## src/rtl/demux_tdm.sv

```systemverilog
// demux_tdm: TDM receive demultiplexer; steers each valid word into its channel register.
// Revision: 1.0
`default_nettype none

module demux_tdm #(
  parameter int N_CH = 4,
  parameter int W    = 8
) (
  input  logic              clk,
  input  logic              rstn,
  input  logic [W-1:0]      din,
  input  logic              din_valid,
  input  logic              sync,
  output logic [N_CH*W-1:0] dout,
  output logic [N_CH-1:0]   dout_valid,
  output logic              frame_done,
  output logic              sync_err,
  output logic              locked
);

  localparam int CW = (N_CH > 1) ? $clog2(N_CH) : 1;
  localparam logic [CW-1:0] LAST_CH = CW'(N_CH - 1);

  typedef enum logic {
    HUNT = 1'b0,
    RUN  = 1'b1
  } state_t;

  state_t        state;
  logic [CW-1:0] ch;

  always_ff @(posedge clk or negedge rstn) begin
    if (!rstn) begin
      state      <= HUNT;
      ch         <= '0;
      dout       <= '0;
      dout_valid <= '0;
      frame_done <= 1'b0;
      sync_err   <= 1'b0;
      locked     <= 1'b0;
    end else begin
      dout_valid <= '0;
      frame_done <= 1'b0;
      sync_err   <= 1'b0;
      if (din_valid) begin
        case (state)
          HUNT: begin
            if (sync) begin
              dout[W-1:0]   <= din;
              dout_valid[0] <= 1'b1;
              ch            <= CW'(1);
              state         <= RUN;
              locked        <= 1'b1;
            end
          end
          RUN: begin
            if (sync) begin
              // A sync anywhere but the frame boundary restarts the frame at channel 0.
              sync_err      <= (ch != '0);
              dout[W-1:0]   <= din;
              dout_valid[0] <= 1'b1;
              ch            <= CW'(1);
            end else if (ch != '0) begin
              for (int k = 1; k < N_CH; k++) begin
                if (ch == CW'(k)) begin
                  dout[k*W +: W] <= din;
                  dout_valid[k]  <= 1'b1;
                end
              end
              if (ch == LAST_CH) begin
                frame_done <= 1'b1;
                ch         <= '0;
              end else begin
                ch <= ch + CW'(1);
              end
            end else begin
              sync_err <= 1'b1;
              ch       <= '0;
              state    <= HUNT;
              locked   <= 1'b0;
            end
          end
          default: begin
            state  <= HUNT;
            locked <= 1'b0;
            ch     <= '0;
          end
        endcase
      end
    end
  end

endmodule

`default_nettype wire
```

## config.mk

```make
export PLATFORM = asap7
export DESIGN_NAME = demux_tdm
export DESIGN_NICKNAME = d
export VERILOG_FILES = /design/src/rtl/demux_tdm.sv
export SDC_FILE = /design/constraint.sdc
export NUM_CORES = 1
export LEC_CHECK = 0
export CAP_MARGIN = 0
export CORE_MARGIN = 1
export CORE_UTILIZATION = 53
export CORNER = WC
export DETAILED_ROUTE_END_ITERATION = 10
export DONT_BUFFER_PORTS = 1
export PLACE_DENSITY = 0.71
export SETUP_SLACK_MARGIN = 50.0
export SYNTH_ARGS = -nofsm -noshare
export SYNTH_HDL_FRONTEND = slang
export SYNTH_SLANG_ARGS = --single-unit
```

## constraint.sdc

```tcl
# times in ps, capacitances in fF
create_clock -name clk -period 450 [get_ports clk]
set_clock_uncertainty 20 [all_clocks]
set_input_delay 112.5 -clock clk [delete_from_list [all_inputs] [get_ports clk]]
set_output_delay 112.5 -clock clk [all_outputs]
set_load 1 [all_outputs]
```

==> impl_results.md, run 1 <==
* Number of sinks handled by clock tree synthesis at 41
* Setup repair after global routing missed its margin: false
* Level count of the clock H-tree at 2
* Critical Path AT at 414 ps
* Worst-case vdd ir drop at 1910 uV
* Placed Area at 28.6 um^2
* Comb power frac at 35.2%
* Total negative setup slack at 0 ps
* Remaining routing DRC violations at 0
* Post-synthesis compound-gate area fraction at approximately 14%
* Top-level I/O count at roughly 50
* Post-detailed-route via-to-cell ratio at around 5.8
* PwrDens at between 8000 and 9000 nW/um^2
* Capturing element type of the critical path: flop
* Y dimension of the die at roughly 9 um
* Synth-to-Final Area Change at 14.5%
* Number of distinct library cells after synthesis at 22
* Required time worst endpoint at between 400 and 500 ps
* Pins Over Slew Limit at 0
* Kind of critical path: flop to flop
* Maximum fanout along the worst path at 9
* Switching share of total power at 29.5%
* Final antenna diode count at 0
* Highest achievable clock rate at roughly 2600 MHz
* LEAKAGE at between 0.2 and 0.25 uW
* Slack of the worst reg-to-reg path at about 66 ps
* Die outline width at 9.02 um
* Reg2Reg Launch Point: ch[0]$_DFFE_PN0P_
* Nature of the critical path startpoint: flop
* Worst-case reg-to-reg path depth at 4
* Critical register-to-register path endpoint: dout[29]$_DFFE_PN0P_
* Origin of the worst setup path: ch[0]$_DFFE_PN0P_
* 1st-pass router iterations at 3
* Synthesized netlist cell count at around 180
* Outcome: complete, no violations
* Wire length of the first global-routing pass at about 720 um
* Power dissipated by switching net loads at approximately 80 uW
* Share of flip-flops with an asynchronous set or reset at between 90% and 100%
* Post-synthesis share of cell area spent on and, or, nand and nor gates at 14.6%
* Initial core utilization at around 56%
* Part of the power in the clock network at 18.8%
* Final design instance area without fill at roughly 30 um^2
* Tightest Pin Transition at approximately 130 ps
* Share of post-route cells with drive strength above 1 at between 20 and 30%
* Core region area at approximately 47 um^2
* Overall Global Routing Usage at approximately 7.4%
* Internal portion of total power at approximately 190 uW
* IO buf count at 0
* Post-route minimum period at approximately 380 ps
* DRC marker count from the first detailed-route iteration at 19
* Largest family of logic cells by synthesized area: simple AND/OR/NAND/NOR gates
* Routed wire length at roughly 470 um
* Syn Std Cell Area at ~26 um^2
* Number of clock buffers inserted by TritonCTS at 5
* Die outline area at 81.3 um^2
* Portion of total power attributed to sequential cells at 46.0%
* Adder-Cell Fraction of Synth Area at 0%
* Total number of vias at between 1500 and 2000
* Finish-stage setup viols at 0
* Yosys warns at 1
* Final cycle utilization of the critical path at 85.3%
* Row count at 25
* Most instantiated flip-flop cell in the synthesis netlist: DFFASRHQNx1
* Clock latency on the worst-skew pair at 78 ps
* Pin count of the biggest net entering global routing at 42
* Number of global-route vias before repair at 1475
* XOR/XNOR Fraction of Synth Area at less than 1%
* #FFs+latches synth at 41
* Clock-pin slew reported for the worst setup and hold paths after clock tree synthesis at 55 ps
* Clock tree root driver cell: BUFx2
* DRT antenna net count at 0
* Worst rel slew slack at 60.5%
* Maximum buffer depth of the clock tree at 2
* Post-Syn Area per Cell at 0.148 um^2
* End of the critical path: dout[29]$_DFFE_PN0P_
* Hold Vio Cnt, Final at 0
* Placed wire-length estimate after detailed placement at between 300 and 400 um
* Max-cap viol count at 0
* Wirelength per Cell at between 1.5 and 2 um
* Path type of the worst min-delay path: input port to async pin
* TritonCTS clock tree: done
* Sequential-to-total area share from yosys stat at 59.5%
* Routability cong. at 0.524
* Overall overflow remaining after global route at 0
* Number of nets in the finished design at around 230
==> flip-flops by register name (all words and copies together), names as in the netlist <==
signal and flops:
locked 1, state 1, dout 32, dout_valid 4
sync_err 1, ch 2
==> layout by cell type, fill, tap and decap left out <==
cell type     n
AOI21x1       1
BUFx10        2
AO21x1       20
BUFx3         1
OR5x1         1
INVx4         3
OR3x1         1
OR2x2         5
OR4x2         1
DFFASRHQNx1  41
NOR2x1        8
AND2x2       23
TIEHIx1      41
AO21x2       13
AND3x1        2
XNOR2x2       1
BUFx6f        1
OAI21x1       1
NAND2x1       1
INVx1        42
OA21x2        4
OR4x1         1
BUFx2         8
INVx2         1
==> worst min-delay path by stage <==
stage | to | cells past startpoint
global route | dout[14]$_DFFE_PN0P_ | 1
CTS | sync_err$_DFF_PN0_ | 1
floorplan | ch[0]$_DFFE_PN0P_ | 0
global placement | sync_err$_DFF_PN0_ | 0
detailed placement | dout[12]$_DFFE_PN0P_ | 0
finish | dout[14]$_DFFE_PN0P_ | 1
==> critical path: stages, from the launching register on <==
cell	delay, ps
DFFASRHQNx1	115
OR2x2	51
OR4x1	98
INVx4	34
AO21x2	38
==> Yosys cell counts, drive strengths merged (2+ instances only) <==
cell type / number / area share [%]
NOR2: 8 / 2.7
OR2: 5 / 1.7
AO21: 33 / 12
BUF: 6 / 2.6
INV: 46 / 8.3
AND2: 23 / 7.7
DFFASRHQN: 41 / 60
OR4: 2 / 0.78
AND3: 2 / 0.67
OA21: 4 / 1.6
==> repair_timing <==
item | 4_1_cts | 5_1_grt
gates cloned | 0 | 0
hold endpoints to repair | 41 | 1
hold buffers | 1 | 1
endpoints found under the setup margin | 5 | 8
setup buffers | 2 | 0
==> power groups by stage <==
| stage | clock network (uW) | logic, uW | registers, uW |
|---|---|---|---|
| global placement | 0 | 88.6 | 125 |
| detailed placement | 0 | 90.1 | 126 |
| CTS | 50.9 | 94.5 | 123 |
| global route | 53.1 | 98.9 | 124 |
| finish | 50.1 | 93.6 | 122 |
| floorplan | 0 | 82.3 | 124 |
==> cell type report <==
class,count,area (um^2)
Clock buffer,8,0.846
Fill cell,233,17.1
Inverter,46,2.16
Multi-Input combinational cell,83,7.71
Sequential cell,41,15.5
Tap cell,50,1.46
Tie cell,41,1.79
Timing Repair Buffer,4,0.379
==> cell families (layout without fill, tap and decap cells) <==
logic type,Yosys count,after routing
AO/OA/AOI/OAI,39,39
XOR/XNOR,1,1
buffers and inverters,52,58
flip-flops,41,41
other,1,41
AND/OR/NAND/NOR,43,43
==> through the flow <==
stage	hold slack [ps]	util [%]	instances	total power (uW)	worst slack, ps
after global placement	65.7	60.9	261	214	61.3
after floorplan	64.3	-	217	206	95.2
final	5.12	63.6	273	266	66.1
after global routing	0.928	63.6	273	276	52.2
after detailed placement	65.8	60.9	261	216	54.3
after CTS	0.891	63.4	272	268	58.9
==> per-layer routing <==
metal / GRT usage (%) / vias to the layer above / wire length [um]
M7: 0 / - / 0
M6: 0 / 0 / 0
M5: 3.54 / 0 / 35
M4: 3.49 / 33 / 61
M3: 15.1 / 116 / 219
M2: 14.2 / 864 / 149
M1: - / 575 / -
Note: power is estimated with default switching activity, not from simulation.
==> run 2, diff against run 1 <==
Settings changed: BUFFER_PORTS_ARGS set to -buffer_cell BUFx4_ASAP7_75t_R, DONT_BUFFER_PORTS 1 to unset, PLACE_DENSITY 0.71 to 0.8.
==> run 2 against run 1 <==
  * Cell count increased by 17%
  * Sequential share of layout area decreased by 6.9 points
  * Largest cell class unchanged
  * Critical path depth decreased by 2
  * Hold slack improved by 28 ps
  * Clock-buffer cell count decreased by 2
  * Total power increased by 13%
  * First-iteration DRC count decreased by 11%
  * Fmax decreased by 0.56%
==> impl_results.md, run 2 (synthesized netlist as in run 1, its figures left out) <==
* Biggest register: dout
* DRT antenna net count at 0
* Highest achievable clock rate at roughly 2600 MHz
* Number of clock buffers inserted by TritonCTS at 5
* Worst rel slew slack at between 50 and 60%
* LEAKAGE at about 0.35 uW
* Total number of vias at 1767
* Pins Over Slew Limit at 0
* Core region area at roughly 47 um^2
* Die outline width at between 9 and 10 um
* Placed wire-length estimate after detailed placement at 350 um
* Nature of the critical path startpoint: flop
* Die outline area at 81.3 um^2
* Number of hold-repair buffers added at the cts stage at 0
* Capturing element type of the critical path: output port
* Post-detailed-route via-to-cell ratio at about 5.5
* TritonCTS clock tree: done
* 1st-pass router iterations at 2
* Maximum buffer depth of the clock tree at 2
* Worst-case vdd ir drop at about 1900 uV
* Largest regs: dout x32, dout_valid x4, ch x2
* DRC marker count from the first detailed-route iteration at 17
* Amount of wire on M3 after detailed routing at 221 um
* Routability cong. at ~0.52
* Critical Path AT at between 200 and 300 ps
* Clock tree root driver cell: BUFx2
* Y dimension of the die at ~9 um
* Finish-stage setup viols at 0
* Row count at 25
* Routed wl M4 at approximately 52 um
* Maximum fanout along the worst path at 2
* Wirelength per Cell at around 1.5 um
* Number of global-route vias before repair at around 1700
* M2 wire length at about 170 um
* Required time worst endpoint at approximately 320 ps
* Wire length of the first global-routing pass at 771 um
* PwrDens at ~8700 nW/um^2
* Number of flip-flops under the largest register name at 32
* Hold Vio Cnt, Final at 0
* IO buf count at 50
* Total negative setup slack at 0 ps
* Remaining routing DRC violations at 0
* Number of sinks handled by clock tree synthesis at 41
* Tightest Pin Transition at 141 ps
* Initial core utilization at around 56%
* Path type of the worst min-delay path: input port to async pin
* Non-Filler Instances at between 300 and 400
* Overall Global Routing Usage at slightly below 8%
* Share of post-route cells with drive strength above 1 at roughly two fifths
* Outcome: complete, no violations
* Pin count of the biggest net entering global routing at 42
* Number of nets in the finished design at about 280
* Synth-to-Final Area Change at 32.1%
* Top-level I/O count at around 50
* Routed wire length at about 470 um
* Instance count after placement with tap cells included at 312
* Overall overflow remaining after global route at 0
* Kind of critical path: flop to output port
* Most used cells in the layout excluding fill and tap cells: BUFx4, INVx1, DFFASRHQNx1, TIEHIx1, AND2x2
* Final antenna diode count at 0
* Clock latency on the worst-skew pair at about 77 ps
* Level count of the clock H-tree at 2
* Max-cap viol count at 0
* Clock-pin slew reported for the worst setup and hold paths after clock tree synthesis at slightly above 50 ps
* Final cycle utilization of the critical path at a little under nine tenths
* Setup repair after global routing missed its margin: false
* Post-route minimum period at roughly 390 ps
* Most common cell after layout, fill and taps aside: BUFx4
-- run 2: changes by cell type in the layout (fill, tap and decap cells not counted) --
cell    change
BUFx6f      -1
OR4x2       +1
OR4x1       -1
BUFx4      +50
BUFx3       -1
BUFx2       -1
BUFx10      -1
-- run 2: critical path: stages, from the launching register on --
cell and delay [ps]:
DFFASRHQNx1 107, INVx1 29, BUFx4 40
-- run 2: power breakdown --
group	total [uW]	leakage (uW)	internal, uW	switching (uW)
Sequential	123	0.0921	112	10.0
Clock	40.5	0.00896	16.2	24.3
Combinational	138	0.248	87.7	50.4
Total	301	0.349	216	84.8
-- run 2: routing by layer --
metal / track usage (%) / share of wire (%) / up-vias
M7: 0 / 0 / -
M3: 15.0 / 47 / 121
M6: 0 / 0 / 0
M4: 2.86 / 11 / 32
M5: 3.98 / 5.1 / 0
M2: 16.1 / 36 / 945
M1: - / - / 669
-- run 2: repair_timing --
action | 4_1_cts | 5_1_grt
setup buffers | 0 | 1
resized for setup | 0 | 2
endpoints found under the hold margin | 0 | 0
setup endpoints to repair | 0 | 16
-- run 2: per-stage QoR --
stage | instance area (um^2) | util (%) | setup WS, ps | hold WS, ps | power, uW
final | 34.5 | 73.4 | 64.0 | 33.2 | 301
after CTS | 34.4 | 73.1 | 52.7 | 34.0 | 303
after global routing | 34.5 | 73.4 | 49.8 | 30.3 | 313
after detailed placement | 33.8 | 71.9 | 30.4 | 85.5 | 264
after floorplan | 27.9 | - | 95.2 | 64.3 | 206
after global placement | 33.8 | 71.9 | 30.0 | 83.8 | 262
-- run 2: final cells by class --
| type | instances | area (um^2) |
|---|---|---|
| Clock buffer | 6 | 0.569 |
| Fill cell | 268 | 12.5 |
| Inverter | 46 | 2.16 |
| Multi-Input combinational cell | 83 | 7.73 |
| Sequential cell | 41 | 15.5 |
| Tap cell | 50 | 1.46 |
| Tie cell | 41 | 1.79 |
| Timing Repair Buffer | 52 | 5.25 |
-- run 2: final timing paths --
check,startpoint,endpoint,slack [ps],cells past startpoint
min in group clk,din_valid,sync_err$_DFF_PN0_,50,2
min,rstn,dout[6]$_DFFE_PN0P_,33,1
min reg2reg,dout[9]$_DFFE_PN0P_,dout[9]$_DFFE_PN0P_,85,2
max in group asynchronous,rstn,state$_DFFE_PN0P_,335,1
max reg2reg,ch[0]$_DFFE_PN0P_,dout[9]$_DFFE_PN0P_,66,4
max,locked$_DFFE_PN0P_,locked,64,2
==> run 3, diff against run 2 <==
Settings changed: CTS_BUF_LIST set to BUFx2_ASAP7_75t_R BUFx4_ASAP7_75t_R BUFx8_ASAP7_75t_R.
==> run 3 against run 2 <==
  * Wire length down 0.43%
  * Combinational power about the same
  * Sequential cell count unchanged
  * Non-clock buffer count unchanged
  * Global-route usage unchanged
  * Critical endpoint unchanged
  * Critical path type unchanged
==> impl_results.md, run 3 (synthesized netlist as in run 1, its figures left out) <==
* LEAKAGE at around 0.35 uW
* Pin count of the biggest net entering global routing at 42
* Y dimension of the die at around 9.0 um
* Path type of the worst min-delay path: input port to async pin
* PwrDens at 8580 nW/um^2
* Top-level I/O count at 51
* Level count of the clock H-tree at 2
* Required time worst endpoint at between 300 and 400 ps
* Worst-case vdd ir drop at around 1900 uV
* Total number of vias at 1779
* Max-cap viol count at 0
* Biggest register: dout
* Number of hold-repair buffers added at the cts stage at 0
* Remaining routing DRC violations at 0
* Clock latency on the worst-skew pair at 77 ps
* Clock-pin slew reported for the worst setup and hold paths after clock tree synthesis at 51 ps
* Routability cong. at between 0.5 and 0.6
* Worst rel slew slack at a little under three fifths
* Number of clock buffers inserted by TritonCTS at 5
* Critical Path AT at approximately 250 ps
* DRC marker count from the first detailed-route iteration at 21
* Final cycle utilization of the critical path at between 80% and 90%
* Post-detailed-route via-to-cell ratio at 5.58
* Most used cells in the layout excluding fill and tap cells: BUFx4, INVx1, DFFASRHQNx1, TIEHIx1, AND2x2
* Worst Setup Slack post-DPL at approximately 30 ps
* Die outline area at a little over 80 um^2
* Highest achievable clock rate at approximately 2600 MHz
* Hold Vio Cnt, Final at 0
* Maximum buffer depth of the clock tree at 2
* Row count at 25
* Capturing element type of the critical path: output port
* Total negative setup slack at 0 ps
* Final antenna diode count at 0
* Reg2Reg Launch Point: ch[0]$_DFFE_PN0P_
* DRT antenna net count at 0
* Die outline width at approximately 9.0 um
* Fill cell total of the finished layout at between 200 and 300
* Most common cell after layout, fill and taps aside: BUFx4
* Worst hold margin at 33.5 ps
* Initial core utilization at a little under three fifths
* Setup repair after global routing missed its margin: false
* Pins Over Slew Limit at 0
* Outcome: complete, no violations
* Synth-to-Final Area Change at 31.5%
* Number of nets in the finished design at 282
* Maximum fanout along the worst path at 2
* Post-route minimum period at 386 ps
* Number of flip-flops under the largest register name at 32
* TritonCTS clock tree: done
* Wirelength per Cell at 1.46 um
* Final worst-path setup slack at 63.8 ps
* Number of sinks handled by clock tree synthesis at around 40
* Wire length of the first global-routing pass at slightly below 800 um
* Finish-stage setup viols at 0
* Largest regs: dout x32, dout_valid x4, ch x2
* Core region area at approximately 47 um^2
* Placed wire-length estimate after detailed placement at roughly 350 um
* Tightest Pin Transition at between 100 and 150 ps
* Nature of the critical path startpoint: flop
* 1st-pass router iterations at 2
* Share of post-route cells with drive strength above 1 at 40.9%
* Overall overflow remaining after global route at 0
* IO buf count at 50
* Number of global-route vias before repair at ~1700
* Routed wire length at roughly 470 um
* Clock tree root driver cell: BUFx2
* Origin of the worst setup path: locked$_DFFE_PN0P_
* Overall Global Routing Usage at 7.71%
* Kind of critical path: flop to output port
==> run 3: cell count changes in the layout (fill, tap and decap cells not counted), sizes merged <==
cell,change
INV,+1
BUF,-1
==> run 3: critical path: stages, from the launching register on <==
cell and delay [ps]:
DFFASRHQNx1 107, INVx1 29, BUFx4 40
==> run 3: stage by stage <==
step / utilization (%) / cells / area (um^2) / power (uW)
after floorplan: - / 217 / 27.9 / 206
after global placement: 71.9 / 312 / 33.8 / 262
after detailed placement: 71.9 / 312 / 33.8 / 264
after CTS: 72.8 / 318 / 34.2 / 296
after global routing: 73.1 / 319 / 34.4 / 306
final: 73.1 / 319 / 34.4 / 295
==> run 3: final timing paths <==
check	endpoint	depth (start not counted)	slack (ps)
min in group clk	sync_err$_DFF_PN0_	2	50
min reg2reg	dout[9]$_DFFE_PN0P_	2	85
max	locked	2	64
max reg2reg	dout[12]$_DFFE_PN0P_	4	65
min	dout[6]$_DFFE_PN0P_	1	34
max in group asynchronous	locked$_DFFE_PN0P_	1	335
==> run 3: timing repair <==
item                       in CTS  in global routing
setup endpoints to repair       0                 16
resized for setup               0                  2
setup buffers                   0                  1
==> run 3: final cells by class <==
| cell class | instances | area (um^2) | share of cell area, % |
|---|---|---|---|
| Clock inverter | 1 | 0.0583 | 0.170 |
| Inverter | 46 | 2.16 | 6.28 |
| Clock buffer | 5 | 0.365 | 1.06 |
| Multi-Input combinational cell | 83 | 7.73 | 22.5 |
| Timing Repair Buffer | 52 | 5.25 | 15.3 |
| Tie cell | 41 | 1.79 | 5.22 |
| Sequential cell | 41 | 15.5 | 45.2 |
| Tap cell | 50 | 1.46 | 4.24 |
==> run 3: per-layer routing <==
metal	track usage [%]	wire length, um	up-vias
M4	3.33	55	34
M6	0	0	0
M7	0	0	-
M1	-	-	669
M3	15.0	218	120
M2	16.2	165	956
M5	3.49	25	0
==> run 3: report_power, final <==
group          switching, uW  internal, uW  leakage, uW
clock network           24.3          9.43      0.00542
registers               10.0           112       0.0921
logic                   50.3          87.7        0.248
total                   84.7           210        0.346
